===== src/rtl/rx_queue_pkg.sv =====
// rx_queue_pkg: shared network parameters and helpers for the receiver and its queue
package rx_queue_pkg;
  localparam int net_width = 32;
  localparam int queue_depth = 8;
  localparam logic [7:0] drop_max = 8'hff;
  function automatic logic [7:0] sat_inc(input logic [7:0] v);
    return v == drop_max ? v : v + 8'd1;
  endfunction
endpackage


===== src/rtl/rx_queue_if.sv =====
// rx_queue_if: producer/consumer handshake and status bundle of the receive queue
interface rx_queue_if import rx_queue_pkg::*; #(
  parameter int width = net_width,
  parameter int depth = queue_depth
);
  logic wr_en;
  logic [width-1:0] wr_data;
  logic out_valid;
  logic [width-1:0] out_data;
  logic out_ready;
  logic full;
  logic [$clog2(depth):0] count;
  logic overflow;
  logic [7:0] drop_cnt;
  logic clear_ovf;
  modport master (
    output wr_en, wr_data, out_ready, clear_ovf,
    input out_valid, out_data, full, count, overflow, drop_cnt
  );
  modport slave (
    input wr_en, wr_data, out_ready, clear_ovf,
    output out_valid, out_data, full, count, overflow, drop_cnt
  );
endinterface


===== src/rtl/rx_queue_mem.sv =====
// queue_mem: depth x width register array, synchronous write, combinational read
module queue_mem #(
  parameter int width = 32,
  parameter int depth = 8
) (
  input logic clk,
  input logic we,
  input logic [$clog2(depth)-1:0] waddr,
  input logic [width-1:0] wdata,
  input logic [$clog2(depth)-1:0] raddr,
  output logic [width-1:0] rdata
);
  logic [width-1:0] mem [depth];
  // storage is never reset; only the pointers decide what is valid
  always_ff @(posedge clk)
    if (we) mem[waddr] <= wdata;
  assign rdata = mem[raddr];
endmodule


===== src/rtl/rx_queue.sv =====
// rx_queue: first-word-fall-through receive queue with sticky overflow and drop counter
module rx_queue import rx_queue_pkg::*; #(
  parameter int width = net_width,
  parameter int depth = queue_depth
) (
  input logic clk,
  input logic reset,
  rx_queue_if.slave q
);
  localparam int aw = $clog2(depth);
  localparam int cw = aw + 1;
  logic [aw-1:0] wr_ptr, rd_ptr;
  logic [cw-1:0] cnt;
  logic overflow;
  logic [7:0] drop_cnt;
  logic valid, full, push, pop, drop;
  logic [width-1:0] rd_data;
  assign valid = cnt != '0;
  assign full = cnt == cw'(depth);
  assign pop = valid & q.out_ready;
  assign push = q.wr_en & (~full | pop);
  assign drop = q.wr_en & ~push;
  queue_mem #(.width(width), .depth(depth)) u_mem (
    .clk(clk),
    .we(push),
    .waddr(wr_ptr),
    .wdata(q.wr_data),
    .raddr(rd_ptr),
    .rdata(rd_data)
  );
  // pointers wrap naturally because depth is a power of two
  always_ff @(posedge clk)
    if (reset) begin
      wr_ptr <= '0;
      rd_ptr <= '0;
      cnt <= '0;
    end else begin
      if (push) wr_ptr <= wr_ptr + 1'b1;
      if (pop) rd_ptr <= rd_ptr + 1'b1;
      cnt <= cnt + cw'(push) - cw'(pop);
    end
  // a drop in the same cycle as a clear wins and restarts the count at one
  always_ff @(posedge clk)
    if (reset) begin
      overflow <= 1'b0;
      drop_cnt <= '0;
    end else if (drop) begin
      overflow <= 1'b1;
      drop_cnt <= q.clear_ovf ? 8'd1 : sat_inc(drop_cnt);
    end else if (q.clear_ovf) begin
      overflow <= 1'b0;
      drop_cnt <= '0;
    end
  assign q.out_valid = valid;
  assign q.out_data = valid ? rd_data : '0;
  assign q.full = full;
  assign q.count = cnt;
  assign q.overflow = overflow;
  assign q.drop_cnt = drop_cnt;
endmodule


===== src/flat_wrapper.sv =====
// flat-port wrapper written by rule: the top's interface ports become plain ports
module rx_queue_flat import rx_queue_pkg::*;
#(
  parameter int width = net_width,
  parameter int depth = queue_depth
)
  (clk, reset, q_wr_en, q_wr_data, q_out_ready, q_clear_ovf, q_out_valid, q_out_data, q_full, q_count, q_overflow, q_drop_cnt);
  rx_queue_if #(.width(width), .depth(depth)) q_i ();
  input logic clk;
  input logic reset;
  input wire logic [$bits(q_i.wr_en)-1:0] q_wr_en;
  input wire logic [$bits(q_i.wr_data)-1:0] q_wr_data;
  input wire logic [$bits(q_i.out_ready)-1:0] q_out_ready;
  input wire logic [$bits(q_i.clear_ovf)-1:0] q_clear_ovf;
  output wire logic [$bits(q_i.out_valid)-1:0] q_out_valid;
  output wire logic [$bits(q_i.out_data)-1:0] q_out_data;
  output wire logic [$bits(q_i.full)-1:0] q_full;
  output wire logic [$bits(q_i.count)-1:0] q_count;
  output wire logic [$bits(q_i.overflow)-1:0] q_overflow;
  output wire logic [$bits(q_i.drop_cnt)-1:0] q_drop_cnt;
  assign q_i.wr_en = q_wr_en;
  assign q_i.wr_data = q_wr_data;
  assign q_i.out_ready = q_out_ready;
  assign q_i.clear_ovf = q_clear_ovf;
  assign q_out_valid = q_i.out_valid;
  assign q_out_data = q_i.out_data;
  assign q_full = q_i.full;
  assign q_count = q_i.count;
  assign q_overflow = q_i.overflow;
  assign q_drop_cnt = q_i.drop_cnt;
  rx_queue #(.width(width), .depth(depth)) u_core (.clk(clk), .reset(reset), .q(q_i));
endmodule

===== config.mk =====
export PLATFORM = asap7
export DESIGN_NAME = rx_queue_flat
export DESIGN_NICKNAME = d
export VERILOG_FILES = /design/src/rtl/rx_queue_pkg.sv /design/src/rtl/rx_queue_if.sv /design/src/rtl/rx_queue_mem.sv /design/src/rtl/rx_queue.sv /design/src/flat_wrapper.sv
export SDC_FILE = /design/constraint.sdc
export NUM_CORES = 1
export LEC_CHECK = 0
export BUFFER_PORTS_ARGS = -buffer_cell BUFx2_ASAP7_75t_R
export CAP_MARGIN = 20
export CORE_AREA = 1 1 18.3 18.5
export CORNER = BC
export CTS_BUF_LIST = BUFx4_ASAP7_75t_R
export CTS_CLUSTER_SIZE = 14
export DETAILED_ROUTE_END_ITERATION = 12
export DIE_AREA = 0 0 19.3 19.5
export GPL_TIMING_DRIVEN = 0
export PLACE_DENSITY_LB_ADDON = 0.12
export SLEW_MARGIN = 25
export SYNTH_ARGS = -nofsm -noshare
export SYNTH_HDL_FRONTEND = slang
export SYNTH_SLANG_ARGS = --single-unit
export TNS_END_PERCENT = 30

===== constraint.sdc =====
# times in ps, capacitances in fF
create_clock -name clk -period 500 [get_ports clk]
set_input_delay 25 -clock clk [delete_from_list [all_inputs] [get_ports clk]]
set_output_delay 25 -clock clk [all_outputs]
set_load 1 [all_outputs]

==> impl_results.md, run 1 <==
- Final setup fails: 0
- DP Area: 201 µm²
- Drt pass-1 iters: 4
- Flop and latch count out of synthesis: 278
- Critical path data arrival time: 280 ps
- FP Rows: 64
- Leading area contributor after synthesis: DFFHQNx1
- DRT iter0 DRCs: 261
- Final GP Congestion: 0.597
- Core area: 298 µm²
- Min-Delay Path Class: in2reg
- Max Cap Viol: 0
- VDD IR max: 3.80 mV
- Number of remaining DRC errors: 0
- Commonest non-fill, non-tap cells in the layout: 278 x DFFHQNx1, 266 x BUFx2, 200 x NAND2x1
- Fraction of registers with async set/reset: 0%
- Fin crit period: 305 ps
- Syn nets: 1534
- R2r startpoint: u_core.q.count[2]
- Total Nets Final: 1776
- Die height: 19.5 µm
- Hold Crit Start: q_wr_data[20]
- Post-DRT Antenna Nets: 0
- First-pass GRT wire length: 6.67 mm
- Routed vias: 14100
- Worst-Skew Late Latency: 71 ps
- Power Dens Cells: 15700 nW/µm²
- Share of the synthesized area in the top cell type: 42.4%
- Setup TNS: 0 ps
- CTS root buffer: BUFx4
- Final Cycle Share: 61.0%
- Area grow syn2layout: 12.6%
- CTS Buf Count: 47
- CTS sink cnt: 278
- Largest net degree at the start of global routing: 12
- Die width: 19.3 µm
- Crit end category: output pin
- Leakage: 140 nW
- # Post-CTS Setup Buffers: 0
- Hold Violations, Final: 0
- Most used DFF post-synth: DFFHQNx1
- Max_slew headroom: 83.3%
- Max Root-Sink Buffers: 3
- F_max: 3280 MHz
- Fin Hold WS: 2.46 ps
- Top post-synthesis cells by area: DFFHQNx1 42%, NAND2x1 9.1%, OA211x2 7.8%
- Synth warnings: 1
- Finished layout cell area: 215 µm²
- Initial core utilization: 64.3%
- Cell variety after synth: 31
- CTS tree: done
- Clock Skew: 5.35 ps
- Ant diodes: 0
- Worst-path fanout max: 10
- Worst-margin pin slew: 53.6 ps
- RSZ-0062 raised after global routing: no
- # H-tree levels: 2
- Share of cells above drive strength 1: 42.2%
- Layout fillers: 1583
- Final Core Density: 72.4%
- Number of global-route vias before repair: 13000
- Mean Syn Cell Area: 0.128 µm²
- Worst Path Required: 475 ps
- Sequential area share after synthesis: 42.4%
- HPWL after DPL: 2.85 mm
- Max Transition Viols Final: 0
- DIE AREA: 376 µm²
- Worst setup SP type: flip-flop
- Mapped Cells: 1496
- Worst-path clk slew: 13 ps
- Vias per inst: 7.51
- Status: finished, final reports clean
- WL final: 4.37 mm
- Remaining global-route overflow: 0
- Commonest non-fill, non-tap cell in the layout: DFFHQNx1
- # IOs: 84
- WL/cell: 2.32 µm
- Synth Cell Area: 191 µm²
- GR Util All Layers: 13.9%
- Port bufs: 82
- Crit Path Class: reg2out
cells in the mapped netlist, types with 6 or more instances:
cell type and n:
BUFx2 73, AO21x1 112, OA21x2 102, DFFHQNx1 278, NOR2x1 163, OR3x1 39, OR4x1 9, AND3x1 11
AND4x1 33, OA211x2 128, XNOR2x2 8, BUFx6f 13, BUFx3 19, AND2x2 9, AO21x2 111, NAND2x1 200
INVx1 153, OR5x1 6, BUFx12f 9
kinds of logic after synthesis:
kind of cell    Yosys count  synth area share [%]
simple gates            479                  22.6
compound gates          455                  24.4
flops                   278                  42.4
buf+inv                 273                  9.69
xor+xnor                 10                 0.838
fa+ha+maj                 1                 0.107
worst max-delay path, cell delays in order, from the launching register on:
cell,delay [ps]
DFFHQNx1,50
BUFx2,29
BUFx2,36
NAND2x1,10
OA211x2,27
AO21x1,16
OA211x2,22
BUFx2,15
metrics by stage:
stage / cells / worst slack (ps) / power (W)
3_3_place_gp: 1706 / 263 / 0.00279
5_1_grt: 1880 / 184 / 0.00349
4_1_cts: 1865 / 194 / 0.00338
6_report: 1880 / 195 / 0.00339
3_5_place_dp: 1706 / 261 / 0.00280
2_1_floorplan: 1496 / 271 / 0.00258
registers in the layout, indices dropped and copies added (netlist names), named ones only:
| signal | count |
|---|---|
| u_core.q.count | 4 |
| u_core.q.drop_cnt | 8 |
| u_core.q.overflow | 1 |
| u_core.rd_ptr | 3 |
| u_core.u_mem.mem | 256 |
| u_core.wr_ptr | 3 |
where the power goes:
| part | leakage, nW | internal, W | switching (W) | total [W] |
|---|---|---|---|---|
| combinational | 95.6 | 0.000769 | 0.000550 | 0.00132 |
| sequential | 40.0 | 0.00130 | 0.000193 | 0.00150 |
| clock | 4.71 | 0.000289 | 0.000286 | 0.000574 |
| total | 140 | 0.00236 | 0.00103 | 0.00339 |
routing by layer:
metal  vias up  track usage [%]  routed length, µm
M4         132             3.18                529
M5           0             3.02                134
M6           0                0                  0
M3         948             28.3               2100
M7           -                0                  0
M1        5461                -                  -
M2        7583             33.3               1600
timing repair:
item	4_1_cts	5_1_grt
gates resized for setup	0	0
hold endpoints to repair	274	33
hold buffers	96	15
final timing paths:
path / slack, ps / depth (start not counted) / end
max: 195 / 7 / q_out_data[30]
min: 2 / 4 / u_core.u_mem.mem[3][20]
max reg2reg: 265 / 9 / u_core.q.count[2]
min reg2reg: 45 / 2 / u_core.u_mem.mem[3][30]
layout make-up:
class                      instances  area, µm²  share of cell area (%)
buffer                           118       11.7                    5.43
clock buffer                      61       6.23                    2.89
clock inverter                     2      0.117                  0.0541
inverter                         155       6.82                    3.17
multi-input combinational        945       91.7                    42.6
sequential                       278       81.1                    37.6
tap                              128       3.73                    1.73
timing repair buffer             193       14.1                    6.53
(Power assumes the default switching activity.)
==> inputs of run 2 (changes only) <==
--- a/config.mk
+++ b/config.mk
@@ -7,12 +7,12 @@
 export LEC_CHECK = 0
 export BUFFER_PORTS_ARGS = -buffer_cell BUFx2_ASAP7_75t_R
 export CAP_MARGIN = 20
-export CORE_AREA = 1 1 18.3 18.5
+export CORE_AREA = 1 1 19.5 19.7
 export CORNER = BC
 export CTS_BUF_LIST = BUFx4_ASAP7_75t_R
 export CTS_CLUSTER_SIZE = 14
 export DETAILED_ROUTE_END_ITERATION = 12
-export DIE_AREA = 0 0 19.3 19.5
+export DIE_AREA = 0 0 20.5 20.7
 export GPL_TIMING_DRIVEN = 0
 export PLACE_DENSITY_LB_ADDON = 0.12
 export SLEW_MARGIN = 25
==> constraint.sdc (replaced) <==
# times in ps, capacitances in fF
create_clock -name clk -period 250 [get_ports clk]
set_input_delay 12.5 -clock clk [delete_from_list [all_inputs] [get_ports clk]]
set_output_delay 12.5 -clock clk [all_outputs]
set_load 1 [all_outputs]
==> run 2 against run 1 <==
Compared with the run above:
- the flow now finishes with violations (negative setup slack)
- count of clock-buffer cells in the layout up 5
- non-clock buffer count up 67
- sequential share of layout area down 1.2 points
- clock skew down 0.32 ps
- critical path depth unchanged
- worst setup slack worse by 220 ps
- hold slack better by 2.1 ps
- critical path type unchanged
- sequential power up 99%
- via count up 2.9%
- routed wire length up 4.4%
==> impl_results.md, run 2 (synthesis gave the netlist of run 1 again) <==
- Status: finished, violations left
- Failing checks: negative setup slack
- Largest net degree at the start of global routing: 13
- Total Nets Final: 1843
- Die width: 20.5 µm
- Final Cycle Share: 111%
- Most flop-heavy register: u_core.u_mem.mem
- RSZ-0062 raised after global routing: yes
- Post-DRT Antenna Nets: 0
- Share of cells above drive strength 1: 45.1%
- Cell total after placement: 1714
- FP Rows: 68
- Final Core Density: 65.7%
- Worst Path Required: 238 ps
- Worst-margin pin slew: 51.6 ps
- M2 WL: 1.77 mm
- Min-Delay Path Class: in2reg
- Leakage: 147 nW
- VDD IR max: 7.47 mV
- Setup WS pre-CTS: 11.8 ps
- Die height: 20.7 µm
- Max Transition Viols Final: 0
- DIE AREA: 424 µm²
- Remaining global-route overflow: 0
- CTS Buf Count: 47
- # IOs: 84
- Worst setup SP type: flip-flop
- Detail Route M3 WL: 2.18 mm
- F_max: 3610 MHz
- Crit end category: output pin
- Hold Violations, Final: 0
- CTS sink cnt: 278
- Vias per inst: 7.38
- Worst-path clk slew: 14 ps
- HPWL after DPL: 2.92 mm
- Drt pass-1 iters: 4
- Power Dens Cells: 31400 nW/µm²
- Crit Path Class: reg2out
- Port bufs: 82
- Max reg flops: 256
- Layout fillers: 1827
- Post-Layout Cell Count: 1969
- CTS root buffer: BUFx4
- Core area: 339 µm²
- Number of global-route vias before repair: 13100
- Critical path data arrival time: 265 ps
- Initial core utilization: 56.4%
- Commonest non-fill, non-tap cells in the layout: 300 x BUFx2, 274 x DFFHQNx1, 200 x NAND2x1
- Final setup fails: 32
- Fin crit period: 277 ps
- Max_slew headroom: 83.9%
- WL final: 4.56 mm
- DRT iter0 DRCs: 362
- Final GP Congestion: 0.580
- Number of remaining DRC errors: 0
- WL/cell: 2.32 µm
- Setup ws final: -27.4 ps
- GR Util All Layers: 12.9%
- Commonest non-fill, non-tap cell in the layout: BUFx2
- Worst-path fanout max: 10
- Routed vias: 14500
- Max Cap Viol: 0
- Ant diodes: 0
- First-pass GRT wire length: 6.90 mm
- # H-tree levels: 2
- CTS tree: done
- Area grow syn2layout: 16.5%
- Clock Skew: 5.03 ps
- Worst-Skew Late Latency: 74 ps
- Max Root-Sink Buffers: 3
- M4 wire length: 496 µm
-- run 2: routing by layer --
layer / vias up / share of wire [%] / GRT usage (%)
M7: - / 0 / 0
M6: 0 / 0 / 0
M5: 0 / 2.4 / 2.39
M4: 123 / 11 / 3.27
M3: 869 / 48 / 26.0
M2: 7930 / 39 / 31.3
M1: 5609 / - / -
-- run 2: where the power goes --
part / switching [W] / internal, W / total, W / leakage (nW)
logic: 0.00113 / 0.00162 / 0.00274 / 101
registers: 0.000383 / 0.00261 / 0.00299 / 40.1
clock network: 0.000624 / 0.000634 / 0.00126 / 5.38
-- run 2: worst max-delay path, cell delays in order, from the launching register on --
cell,delay [ps]
DFFHQNx1,42
BUFx6f,19
BUFx6f,19
NAND2x1,7
OA211x2,27
OR3x1,23
OA211x2,27
BUFx2,14
-- run 2: per-stage QoR --
stage | power (W) | instance area [µm²] | TNS (ps) | hold WS, ps
6_report | 0.00699 | 223 | -738 | 4.57
2_1_floorplan | 0.00516 | 191 | 0 | 16.1
3_5_place_dp | 0.00561 | 201 | 0 | 28.5
4_1_cts | 0.00698 | 223 | -794 | 0.983
5_1_grt | 0.00719 | 223 | -1075 | 1.00
3_3_place_gp | 0.00559 | 201 | 0 | 28.3
-- run 2: timing repair --
action / CTS / global route
setup endpoints to repair: 33 / 33
setup buffers: 1 / 0
hold buffers: 178 / 0
gates resized for setup: 61 / 2
hold endpoints to repair: 278 / 0
-- run 2: worst paths after layout --
check / to / depth (start not counted) / slack, ps / start
setup / recovery: q_out_data[7] / 7 / -27 / flip-flop
setup reg to reg: u_core.q.count[2] / 8 / 21 / u_core.q.count[0]
hold / removal: u_core.u_mem.mem[4][3] / 5 / 5 / q_wr_data[3]
hold reg to reg: u_core.u_mem.mem[0][19] / 2 / 45 / u_core.u_mem.mem[0][19]
-- run 2: area by class of cell --
type	count	area (µm²)	area share, %
Buffer	117	12.8	5.73
Inverter	155	6.87	3.08
Sequential cell	278	81.1	36.4
Multi-Input combinational cell	945	91.7	41.2
Clock buffer	66	6.74	3.02
Timing Repair Buffer	261	19.0	8.54
Clock inverter	11	0.642	0.288
Tap cell	136	3.97	1.78
